===== src/rtl/tdm_demux4.sv =====
// Receive-side 4-channel TDM deserializer: bit-interleaved slots 0..3, words sent MSB first,
// frame-locked on sync, four parallel words presented with a one-cycle valid pulse.
module tdm_demux4 #(
    parameter int WIDTH = 8
) (
    input  logic             clk,
    input  logic             rst,
    input  logic             din,
    input  logic             en,
    input  logic             sync,
    output logic             s1,
    output logic             s0,
    output logic [WIDTH-1:0] q0,
    output logic [WIDTH-1:0] q1,
    output logic [WIDTH-1:0] q2,
    output logic [WIDTH-1:0] q3,
    output logic             word_valid,
    output logic             locked,
    output logic             sync_err
);
    localparam int BW = $clog2(WIDTH);
    localparam logic [BW-1:0] BIT_LAST = BW'(WIDTH - 1);
    localparam logic [0:0] HUNT   = 1'b0;
    localparam logic [0:0] LOCKED = 1'b1;

    logic [0:0]                r_state;
    logic [1:0]                r_slot;
    logic [BW-1:0]             r_bit;
    logic [3:0][WIDTH-1:0]     r_sh;
    logic [3:0][WIDTH-1:0]     r_q;
    logic                      r_wv;
    logic                      r_err;

    logic                      w_first;
    logic                      w_last;
    logic [WIDTH-1:0]          w_sh_next;
    logic [4*WIDTH-1:0]        w_fresh;

    assign w_first   = (r_slot == 2'd0) && (r_bit == '0);
    assign w_last    = (r_slot == 2'd3) && (r_bit == BIT_LAST);
    assign w_sh_next = {r_sh[r_slot][WIDTH-2:0], din};
    // A re-framed group starts with only the incoming bit in channel 0.
    assign w_fresh   = {{(4*WIDTH-1){1'b0}}, din};

    always_ff @(posedge clk or posedge rst) begin
        if (rst) begin
            r_state <= HUNT;
            r_slot  <= 2'd0;
            r_bit   <= '0;
            r_sh    <= '0;
            r_q     <= '0;
            r_wv    <= 1'b0;
            r_err   <= 1'b0;
        end else begin
            r_wv <= 1'b0;
            if (en) begin
                case (r_state)
                    HUNT: begin
                        if (sync) begin
                            r_sh    <= w_fresh;
                            r_slot  <= 2'd1;
                            r_bit   <= '0;
                            r_state <= LOCKED;
                        end
                    end
                    default: begin
                        if (sync && !w_first) begin
                            r_err  <= 1'b1;
                            r_sh   <= w_fresh;
                            r_slot <= 2'd1;
                            r_bit  <= '0;
                        end else if (!sync && w_first) begin
                            r_err   <= 1'b1;
                            r_state <= HUNT;
                            r_slot  <= 2'd0;
                            r_bit   <= '0;
                        end else begin
                            r_sh[r_slot] <= w_sh_next;
                            r_slot       <= r_slot + 2'd1;
                            if (r_slot == 2'd3) begin
                                if (w_last) begin
                                    r_bit <= '0;
                                    // Channel 3 completes with the bit arriving on this edge.
                                    r_q   <= {w_sh_next, r_sh[2], r_sh[1], r_sh[0]};
                                    r_wv  <= 1'b1;
                                end else begin
                                    r_bit <= r_bit + 1'b1;
                                end
                            end
                        end
                    end
                endcase
            end
        end
    end

    assign {s1, s0}   = r_slot;
    assign q0         = r_q[0];
    assign q1         = r_q[1];
    assign q2         = r_q[2];
    assign q3         = r_q[3];
    assign word_valid = r_wv;
    assign locked     = (r_state == LOCKED);
    assign sync_err   = r_err;
endmodule


===== config.mk =====
export PLATFORM = asap7
export DESIGN_NAME = tdm_demux4
export DESIGN_NICKNAME = d
export VERILOG_FILES = /design/src/rtl/tdm_demux4.sv
export SDC_FILE = /design/constraint.sdc
export NUM_CORES = 1
export LEC_CHECK = 0
export BUFFER_PORTS_ARGS = -buffer_cell BUFx2_ASAP7_75t_R
export CORE_AREA = 3 3 13.9 14.1
export CORNER = BC
export DETAILED_ROUTE_END_ITERATION = 16
export DIE_AREA = 0 0 16.9 17.1
export PLACE_DENSITY_LB_ADDON = 0.05
export SKIP_LAST_GASP = 1
export SYNTH_ARGS = -nofsm -noshare
export SYNTH_HDL_FRONTEND = slang
export SYNTH_SLANG_ARGS = --single-unit

===== constraint.sdc =====
# times in ps, capacitances in fF
create_clock -name clk -period 517 [get_ports clk]
set_input_delay 0 -clock clk [delete_from_list [all_inputs] [get_ports clk]]
set_output_delay 0 -clock clk [all_outputs]
set_load 0.5 [all_outputs]

Word level (Yosys, flattened, before mapping). Index checks and enable logic that the tools add are counted. Widths: inputs -> output; s select.

Bits in registers: 72. Bits of input ports: 5. Output and inout port bits: 37. Word-level logic and storage cells: 70.

Reductions and logical operators: 16. Multiplexer cells: 31. $add $sub $neg: 2. Magnitude comparators: 2. Equality and inequality tests: 4. Bitwise logic cells: 2.

Operators by type and width (count): $mux 32 (4); $bwmux 32 (1); $mux 3 (6); $bmux 8 s2 (1); $demux 8 s2 (1); $mux 1 (12); $reduce_and 3->1 (3); $mux 2 (4); $mux 8 (1); $mux 7 (1); $reduce_and 6->1 (1); $logic_and 1x1->1 (5); $ne 4x1->1 const B (1); $reduce_bool 2->1 (2); $add 3x1->3 const B (1); $eq 3x3->1 const B (1); $logic_not 3->1 (1); $lt 2x3->1 const B (1); $ne 3x3->1 const B (1); $add 2x1->2 const B (1); $eq 2x2->1 const B (1); $ge 2x1->1 const B (1); $logic_not 1->1 (2); $logic_not 2->1 (1); other kinds (2) (3).

Depth between registers and ports, before layout. Gate-level depths: netlist of run 1.

Depth in word-level cells: 8. Mapped depth: 7. Depth with buffers taken out: 4.

Worst setup path before layout of run 1. No wires, ideal clock.

Path kind: register to register. Start point: reg r_slot[0]. End point: reg r_q (netlist bit q3[7]). Setup time: 15.3 ps. Cell stages (with the launch flop): 7. Arrival time: 178.3 ps. Data required time: 501.7 ps. Period minus slack after synthesis: 193.6 ps. Slack: 323.4 ps. Path buffers: 2. Cells stage by stage: DFFASRHQNx1 -> BUFx3 -> AND5x2 -> XNOR2x2 -> BUFx2 -> OR3x1 -> OAI21x1.

Longest elaborated chain between the ends: 6.

RTL lines: start, declared (RTL line 27) `logic [1:0] r_slot;`; start signal, assigned (RTL line 79) `r_slot <= r_slot + 2'd1;`; $logic_not 2->1 (RTL line 39) `assign w_first = (r_slot == 2'd0) && (r_bit == '0);`; $logic_and 1x1->1 (RTL line 39); $logic_not 1->1 (RTL line 67) `if (sync && !w_first) begin`; $logic_and 1x1->1 (RTL line 67); $not 1->1 (no line); $reduce_and 6->1 (no line); end signal, assigned (RTL line 84) `r_q <= {w_sh_next, r_sh[2], r_sh[1], r_sh[0]};`; end, declared (RTL line 30) `logic [3:0][WIDTH-1:0] r_q;`.

Several ways; a longest one is shown, not always the timed one. The select of a mux whose other input is x is not followed. A chain may end at the register's enable or synchronous reset.

Final worst setup path of run 1.
Start point: reg r_slot[0]. End point: reg r_q (netlist bit q2[2]).

Longest elaborated chain between the ends: 6.

RTL lines (RTL line): $logic_not 2->1 (39); $logic_and 1x1->1 (39); $logic_not 1->1 (67); $logic_and 1x1->1 (67); $not 1->1 (no line); $reduce_and 6->1 (no line) *.

Mark *: on every way between the ends. The rest lies on a longest branch, timed or not.

==> metrics, run 1 <==
Worst path top cell family by delay simple AND/OR/NAND/NOR gates; Ports 42; Hold WC Path Type in2async; Psw 153 uW; final setup TNS 0 ps; die area 289 um2; max incr delay on CP 73 ps; Sw Share 36.1%; DRT iter0 DRCs 82; predominant post-synthesis flop cell DFFASRHQNx1; Buf/Inv on CP 1; GP Congestion 0.533; Rel. slew slack 23.0%; CTS Buf Count 9; clock share of power 35.4%; largest net degree at the start of global routing 72; Vias/cell 6.50; Hold Violations, Final 0; Residual DRC 0; Final #Nets 443; Total GRT Usage 4.45%; drt wl/cell 2.01 um; M3 wire length 487 um; CP startpoint kind register; critical path type reg2reg; Int Power 270 uW; Synth Warn # 1; maximum VDD drop 2410 uV; wl on M2 419 um; top cells by area, synth DFFASRHQNx1, OA21x2, OAI22x1; Layout Utilization 51.5%; worst slew pin tran 246 ps; minimum clock period 322 ps; CTS max path bufs 2; Yosys reg bits 71; crit-path cells BUFx3 > AND5x2 > XNOR2x2 > NOR2x2 > AOI21x1; CTS tree done; fmax 3.11 GHz; fraction of layout cells with a size suffix above 1 29.3%; Synth async-reset ratio 100%; total power density per cell area 7010 nW/um2; Synth Cell Area 51.6 um2; worst skew pair latency 47 ps; WP data required 548 ps; part of the power in combinational logic 25.2%; Max-Cap Viols 0; Worst Setup End Kind register; die width 16.9 um; Post-DRT Antenna Nets 0; outcome finished clean; skew final 3.09 ps; first-pass GRT wire length 1660 um; Final Total Pwr 423 uW; Core Footprint 117 um2; Pre-antenna DRT Iters 4; fin crit share 62.2%; Final Slew Violations 0; Die Span Y 17.1 um; Yosys top cell by area DFFASRHQNx1; worst-path fanout max 42; final setup fails 0; Yosys cell types 29; Clock transition at path regs 16 ps; GRT Residual Overflow 0; H-tree Lvls 3; Initial Utilization 44.0%; Placed Area 58.0 um2; fin area 60.4 um2; clock root buffer BUFx4; Area Overhead vs Synth 17.0%; post-synth top area share 52.2%; register share of total power 39.4%; post-detailed-placement half-perimeter wirelength 754 um; syn avg cell area 0.156 um2; Post-Synthesis Cells 331; RSZ-0062 raised after global routing false; CP max stage cell NOR2x2; M4 wire length 119 um; post-synthesis sequential area ratio 52.2%; FP Rows 40; vias in the first global route 3016; Total Wirelength 1050 um; TritonCTS Sinks 71; via count 3401; crit path DAT 352 ps; count of input and output buffers 41; Lkg Pwr 30.1 nW; n_diodes 0
[area by class of cell]
class	instances	area (um2)
sequential	71	26.9
multi-input combinational	178	20.1
tap	80	2.33
inverter	57	2.51
timing repair buffer	50	3.66
fill	622	56.8
clock buffer	14	1.65
clock inverter	2	0.146
tie	71	3.11
[flip-flops by register name, summed over array words and instances (netlist names)]
name,count
r_slot,2
q1,8
r_sh,31
word_valid,1
sync_err,1
q2,8
q3,8
locked,1
q0,8
r_bit,3
[layout by cell type (no fill, tap or decap), types with 5 or more instances in the layout]
cell          n
NAND2x1      16
DFFASRHQNx1  71
OA211x2      14
OR5x1         7
OAI22x1      23
AOI21x1      23
OAI21x1      10
TIEHIx1      71
NOR2x1       10
BUFx2        51
BUFx4         9
INVx1        56
OR3x1        11
OA21x2       37
AO21x1        5
[repair_timing]
item                                   CTS  global route
setup buffers                            0             0
hold buffers                             8             0
resized for setup                        0             0
setup endpoints to repair                0             0
endpoints found under the hold margin   15             0
[metal layers]
layer,GRT usage (%),part of all wire [%],up-vias
M5,1.23,2.4,0
M1,-,-,1268
M3,7.94,46,158
M2,10.2,40,1942
M7,0,0,-
M4,2.48,11,33
M6,0,0,0
[worst reg2reg max path, stage delays in order, from the launching register on]
cell and delay, ps:
DFFASRHQNx1 41, BUFx3 39, AND5x2 55, XNOR2x2 52, NOR2x2 84, AOI21x1 35
[kinds of logic after synthesis]
logic type | after synthesis | share of synthesized area, %
AOI/OAI and AO/OA | 119 | 27.4
xor gates and xnor gates | 2 | 0.622
buffers and inverters | 81 | 8.85
DFF | 71 | 52.2
other | 1 | 0.0848
and+or+nand+nor | 57 | 10.9
[cells in the mapped netlist (3+ instances only)]
library cell	n
DFFASRHQNx1	71
INVx1	57
OA21x2	37
AOI21x1	23
OAI22x1	23
NAND2x1	16
OA211x2	14
BUFx2	12
OR3x1	11
NOR2x1	10
OAI21x1	10
BUFx3	9
OR5x1	7
AO21x1	5
AND2x2	4
AO22x1	3
OR4x1	3
[per-stage QoR]
step	hold WS [ps]	setup slack [ps]	std cells
CTS	2.33	197	523
global route	4.07	186	523
global placement	26.8	206	499
detailed placement	26.1	199	499
finish	1.98	195	523
floorplan	5.54	323	401
[power groups by stage]
stage / clock network (mW) / registers [mW] / logic (mW)
floorplan: 0 / 0.166 / 0.102
global placement: 0 / 0.170 / 0.105
detailed placement: 0 / 0.171 / 0.105
CTS: 0.153 / 0.167 / 0.107
global route: 0.160 / 0.167 / 0.113
finish: 0.150 / 0.167 / 0.107
[worst paths after layout]
path,start,to,slack (ps),depth (start not counted)
hold / removal,rst,word_valid$_DFF_PP0_,2,2
min in group clk,sync,locked$_DFFE_PP0P_,4,4
setup / recovery,r_slot[0]$_DFFE_PP0P_,q2[2]$_DFFE_PP0P_,195,5
hold reg to reg,sync_err$_DFFE_PP0P_,sync_err$_DFFE_PP0P_,39,1
setup reg to reg,r_slot[0]$_DFFE_PP0P_,q2[2]$_DFFE_PP0P_,195,5
max in group asynchronous,rst,q2[5]$_DFFE_PP0P_,458,2
(Power assumes the default switching activity.)
==> run 2: changes to the inputs <==
--- a/config.mk
+++ b/config.mk
@@ -5,11 +5,12 @@
 export SDC_FILE = /design/constraint.sdc
 export NUM_CORES = 1
 export LEC_CHECK = 0
+export ABC_AREA = 1
 export BUFFER_PORTS_ARGS = -buffer_cell BUFx2_ASAP7_75t_R
-export CORE_AREA = 3 3 13.9 14.1
+export CORE_AREA = 3 3 14.6 14.8
 export CORNER = BC
 export DETAILED_ROUTE_END_ITERATION = 16
-export DIE_AREA = 0 0 16.9 17.1
+export DIE_AREA = 0 0 17.6 17.8
 export PLACE_DENSITY_LB_ADDON = 0.05
 export SKIP_LAST_GASP = 1
 export SYNTH_ARGS = -nofsm -noshare
==> constraint.sdc (replaced) <==
# times in ps, capacitances in fF
create_clock -name clk -period 330 [get_ports clk]
set_input_delay 0 -clock clk [delete_from_list [all_inputs] [get_ports clk]]
set_output_delay 0 -clock clk [all_outputs]
set_load 0.5 [all_outputs]
==> metrics, run 2 <==
outcome finished, violations left (was finished clean); failing checks negative hold slack; Yosys cell types 29 (unchanged); total power density per cell area 10900 nW/um2 (was 7010 nW/um2); M4 wire length 89 um (was 119 um); Initial Utilization 45.1% (was 44.0%); Total GRT Usage 4.78% (was 4.45%); max incr delay on CP 77 ps (was 73 ps); maximum VDD drop 2880 uV (was 2410 uV); minimum clock period 280 ps (was 322 ps); RSZ-0062 raised after global routing false (unchanged); Reg2Reg Launch Point r_slot[1]$_DFFE_PP0P_ (was r_slot[0]$_DFFE_PP0P_); Buf/Inv on CP 2 (was 1); TritonCTS Sinks 71 (unchanged); Synth Warn # 1 (unchanged); Residual DRC 0 (unchanged); crit path DAT 313 ps (was 352 ps); wl on M2 497 um (was 419 um); largest net degree at the start of global routing 72 (unchanged); WP data required 362 ps (was 548 ps); fraction of layout cells with a size suffix above 1 17.4% (was 29.3%); first-pass GRT wire length 1920 um (was 1660 um); predominant post-synthesis flop cell DFFASRHQNx1 (unchanged); fin crit share 85.0% (was 62.2%); Lkg Pwr 32.2 nW (was 30.1 nW); GRT Residual Overflow 0 (unchanged); Vias/cell 6.17 (was 6.50); Yosys reg bits 71 (unchanged); Max-Cap Viols 0 (unchanged); Final Slew Violations 0 (unchanged); most common cell after layout, fill and taps aside OAI21x1; Hold WS -4.43 ps (was 1.98 ps); Hold Violations, Final 2 (was 0); Final #Nets 535 (was 443); Pre-antenna DRT Iters 4 (unchanged); M3 wire length 570 um (was 487 um); most frequent cells in the layout OAI21x1, INVx1, DFFASRHQNx1, TIEHIx1, BUFx2 (was DFFASRHQNx1, TIEHIx1, INVx1, BUFx2, OA21x2); CP startpoint kind register (unchanged); post-synthesis sequential area ratio 45.6% (was 52.2%); FP Rows 42 (was 40); setup repair bufs after CTS 0 (unchanged); post-detailed-placement half-perimeter wirelength 889 um (was 754 um); drt wl/cell 1.91 um (was 2.01 um); n_diodes 0 (unchanged); crit-path cells AND2x4 > INVx3 > NOR2x2 > NAND2x1 > NAND2x2 > NOR2x2 > INVx3 > OAI21x1 (was BUFx3 > AND5x2 > XNOR2x2 > NOR2x2 > AOI21x1); Final Total Pwr 745 uW (was 423 uW); syn avg cell area 0.142 um2 (was 0.156 um2); vias in the first global route 3543 (was 3016); GP Congestion 0.544 (was 0.533); Rel. slew slack 20.0% (was 23.0%); Clock transition at path regs 17 ps (was 16 ps); Yosys top cell by area DFFASRHQNx1 (unchanged); via count 3817 (was 3401); CTS tree done (unchanged); DRT iter0 DRCs 96 (was 82); final setup fails 0 (unchanged); cts hold-fix bufs 8 (unchanged); CP max stage cell DFFASRHQNx1 (was NOR2x2); post-synth top area share 45.6% (was 52.2%); critical path type reg2reg (unchanged); Worst Setup End Kind register (unchanged); Ports 42 (unchanged); fmax 3.57 GHz (was 3.11 GHz); Hold WC Path Type in2async (unchanged); worst-path fanout max 30 (was 42); Core Footprint 131 um2 (was 117 um2); Total Wirelength 1180 um (was 1050 um); Die Span Y 17.8 um (was 17.1 um); Worst Setup SP r_slot[1]$_DFFE_PP0P_ (was r_slot[0]$_DFFE_PP0P_); most flop-heavy register r_sh (unchanged); CTS max path bufs 2 (unchanged); worst slew pin tran 256 ps (was 246 ps); final setup TNS 0 ps (unchanged); Post-DRT Antenna Nets 0 (unchanged); die width 17.6 um (was 16.9 um); die area 313 um2 (was 289 um2); clock root buffer BUFx4 (unchanged); count of input and output buffers 41 (unchanged); H-tree Lvls 3 (unchanged); top cells by area, synth DFFASRHQNx1, OAI21x1, INVx1 (was DFFASRHQNx1, OA21x2, OAI22x1); worst skew pair latency 47 ps (about the same); most numerous cell in the Yosys netlist OAI21x1 (was DFFASRHQNx1); CTS Buf Count 9 (unchanged); Synth Cell Area 59.0 um2 (was 51.6 um2); Worst path top cell family by delay simple AND/OR/NAND/NOR gates (unchanged); Post-Synthesis Cells 416 (was 331); Area Overhead vs Synth 16.3% (was 17.0%); post_cts resized 0 (unchanged); skew final 2.82 ps (was 3.09 ps); Placed Area 66.1 um2 (was 58.0 um2); max reg flops 31 (unchanged); most common library cells after synthesis OAI21x1, INVx1, DFFASRHQNx1, NAND2x1, NOR2x1 (was DFFASRHQNx1, INVx1, OA21x2, AOI21x1, OAI22x1); Synth async-reset ratio 100% (unchanged); fin area 68.7 um2 (was 60.4 um2)
-- run 2: changes by cell type after synthesis, sizes merged, moves of 10 or more --
cell,change
OA21,-35
AOI21,-15
OA211,-14
AO21,+10
OR3,-10
AND3,+10
NAND2,+19
NOR2,+19
OAI21,+92
INV,+28
OAI22,-23
NAND3,+19
-- run 2: worst paths after layout --
kind	end	slack [ps]	cells past startpoint
min	q3[3]$_DFFE_PP0P_	-4	2
max in group asynchronous	r_sh[12]$_DFFE_PP0P_	276	2
max reg2reg	q1[2]$_DFFE_PP0P_	50	8
min in group clk	sync_err$_DFFE_PP0P_	4	5
max	q1[2]$_DFFE_PP0P_	50	8
min reg2reg	q0[3]$_DFFE_PP0P_	36	1
-- run 2: worst register-to-register path, delay by kind of cell, from the launching register on --
kind / cells / stage delay (ps)
flops: 1 / 77
buf+inv: 2 / 47
compound gates: 1 / 29
simple gates: 5 / 113
-- run 2: cell type report --
type	count	area (um2)
Sequential cell	71	26.9
Clock inverter	1	0.0875
Tie cell	71	3.11
Clock buffer	15	1.88
Fill cell	745	62.4
Multi-Input combinational cell	238	26.3
Tap cell	84	2.45
Inverter	85	3.89
Timing Repair Buffer	54	4.07
-- run 2: cell families after synthesis --
| kind of cell | synth area share (%) |
|---|---|
| AO/OA/AOI/OAI | 25.3 |
| AND/OR/NAND/NOR | 18.9 |
| flip-flops | 45.6 |
| other | 0.0741 |
| buffers and inverters | 9.83 |
| XOR/XNOR | 0.272 |
-- run 2: metal layers --
layer,global-route usage (%),vias up,share of wire (%)
M1,-,1473,-
M2,11.0,2182,42
M3,9.12,129,48
M4,1.73,33,7.5
M5,1.47,0,2.1
M6,0,0,0
M7,0,-,0
-- run 2: report_power, final --
| group | internal (mW) | switching, mW | leakage, nW |
|---|---|---|---|
| combinational | 0.0631 | 0.190 | 23.4 |
| sequential | 0.211 | 0.0268 | 7.19 |
| clock | 0.142 | 0.113 | 1.60 |
| total | 0.416 | 0.329 | 32.2 |
-- run 2: metrics by stage --
step           std cells  setup slack, ps  util [%]  hold WS, ps
2_1_floorplan        486              130         -         4.47
3_3_place_gp         594             59.7      50.4         20.0
3_5_place_dp         595             57.7      50.5         19.6
4_1_cts              619             53.7      52.4         1.20
5_1_grt              619             37.5      52.4        0.497
6_report             619             49.5      52.4        -4.43
==> run 3: changes to the inputs <==
==> constraint.sdc (replaced) <==
# times in ps, capacitances in fF
create_clock -name clk -period 290 [get_ports clk]
set_input_delay 0 -clock clk [delete_from_list [all_inputs] [get_ports clk]]
set_output_delay 0 -clock clk [all_outputs]
set_load 0.5 [all_outputs]
==> metrics, run 3 (synthesis gave the netlist of run 2 again) <==
post-detailed-placement half-perimeter wirelength 894 um (was 889 um); Final WS setup 27.1 ps (was 49.5 ps); Final Total Pwr 823 uW (was 745 uW); Residual DRC 0 (unchanged); crit-path cells BUFx3 > NOR2x2 > INVx1 > OR4x1 > BUFx3 > OAI21x1 > OAI21x1 (was AND2x4 > INVx3 > NOR2x2 > NAND2x1 > NAND2x2 > NOR2x2 > INVx3 > OAI21x1); RSZ-0062 raised after global routing false (unchanged); max reg flops 31 (unchanged); largest net degree at the start of global routing 44 (was 72); worst-path fanout max 32 (was 30); maximum VDD drop 3440 uV (was 2880 uV); Post-DRT Antenna Nets 0 (unchanged); most frequent cells in the layout OAI21x1, INVx1, DFFASRHQNx1, TIEHIx1, BUFx2 (unchanged); final setup fails 0 (unchanged); critical path type reg2reg (unchanged); CP startpoint kind register (unchanged); count of input and output buffers 41 (unchanged); n_diodes 0 (unchanged); fin area 68.9 um2 (was 68.7 um2); skew final 2.98 ps (was 2.82 ps); Placed Area 66.4 um2 (was 66.1 um2); most flop-heavy register r_sh (unchanged); final setup TNS 0 ps (unchanged); Worst Setup End Kind register (unchanged); total power density per cell area 11900 nW/um2 (was 10900 nW/um2); die width 17.6 um (unchanged); Hold WC Path Type in2async (unchanged); Die Span Y 17.8 um (unchanged); drt wl/cell 1.85 um (was 1.91 um); H-tree Lvls 3 (unchanged); first-pass GRT wire length 1880 um (was 1920 um); vias in the first global route 3503 (was 3543); Ports 42 (unchanged); Max-Cap Viols 0 (unchanged); fraction of layout cells with a size suffix above 1 18.3% (was 17.4%); DRT iter0 DRCs 55 (was 96); GRT Residual Overflow 0 (unchanged); FP Rows 42 (unchanged); CTS Buf Count 9 (unchanged); fill count 736 (was 745); Initial Utilization 45.1% (unchanged); Final Slew Violations 0 (unchanged); CP max stage cell DFFASRHQNx1 (unchanged); clock root buffer BUFx4 (unchanged); Layout Utilization 52.6% (was 52.4%); Final #Nets 541 (was 535); Rel. slew slack 52.8% (was 20.0%); die area 313 um2 (unchanged); TritonCTS Sinks 71 (unchanged); Vias/cell 6.14 (was 6.17); Total Wirelength 1160 um (was 1180 um); GP Congestion 0.529 (was 0.544); CTS max path bufs 2 (unchanged); fin crit share 90.7% (was 85.0%); most common cell after layout, fill and taps aside OAI21x1 (unchanged); fmax 3.80 GHz (was 3.57 GHz); Lkg Pwr 32.3 nW (was 32.2 nW); max incr delay on CP 46 ps (was 77 ps); via count 3839 (was 3817); Total GRT Usage 4.70% (was 4.78%); minimum clock period 263 ps (was 280 ps); crit path DAT 302 ps (was 313 ps); Hold Violations, Final 0 (was 2); pre-CTS setup slack 39.5 ps (was 57.7 ps); worst slew pin tran 151 ps (was 256 ps); Area Overhead vs Synth 16.8% (was 16.3%); Clock transition at path regs 17 ps (about the same); Core Footprint 131 um2 (unchanged); WP data required 329 ps (was 362 ps); Pre-antenna DRT Iters 2 (was 4); outcome finished clean (was finished, violations left); CTS tree done (unchanged); worst skew pair latency 47 ps (about the same)
## run 3: timing repair
action	4_1_cts	5_1_grt
gates resized for setup	0	0
setup buffers	0	0
endpoints found under the hold margin	53	1
hold buffers	10	1
## run 3: cell type report
type | instances | area (um2) | share of cell area (%)
Sequential cell | 71 | 26.9 | 39.0
Clock inverter | 2 | 0.160 | 0.233
Tap cell | 84 | 2.45 | 3.55
Tie cell | 71 | 3.11 | 4.50
Timing Repair Buffer | 60 | 4.55 | 6.60
Multi-Input combinational cell | 238 | 26.3 | 38.1
Inverter | 85 | 3.89 | 5.65
Clock buffer | 14 | 1.59 | 2.30
## run 3: final timing paths
check	from	to	slack, ps	cells past startpoint
worst max-delay path	r_slot[1]$_DFFE_PP0P_	q1[2]$_DFFE_PP0P_	27	7
worst min-delay path	rst	q3[3]$_DFFE_PP0P_	3	4
worst max register to register	r_slot[1]$_DFFE_PP0P_	q1[2]$_DFFE_PP0P_	27	7
worst min register to register	r_sh[3]$_DFFE_PP0P_	q0[3]$_DFFE_PP0P_	38	1
max in group asynchronous	rst	r_bit[1]$_DFFE_PP0P_	207	5
min in group clk	en	sync_err$_DFFE_PP0P_	4	5
## run 3: worst max-delay path: cells and delay by family (launching register included)
kind | cells | cell delay [ps]
buf+inv | 3 | 86
compound gates | 2 | 38
simple gates | 2 | 59
flops | 1 | 46
## run 3: metal layers
metal | vias to the layer above | GRT usage (%) | wire (um)
M7 | - | 0 | 0
M6 | 0 | 0 | 0
M5 | 0 | 1.47 | 31
M4 | 34 | 1.59 | 96
M3 | 143 | 8.74 | 548
M2 | 2177 | 11.2 | 478
M1 | 1485 | - | -
## run 3: through the flow
stage,hold slack (ps),std cells
3_5_place_dp,20.4,598
3_3_place_gp,19.9,598
2_1_floorplan,4.47,486
4_1_cts,0.428,624
5_1_grt,3.31,625
6_report,2.74,625
## run 3: power by group
part	switching (mW)	leakage (nW)	internal, mW
clock network	0.128	1.34	0.133
registers	0.0219	7.19	0.240
logic	0.225	23.8	0.0752
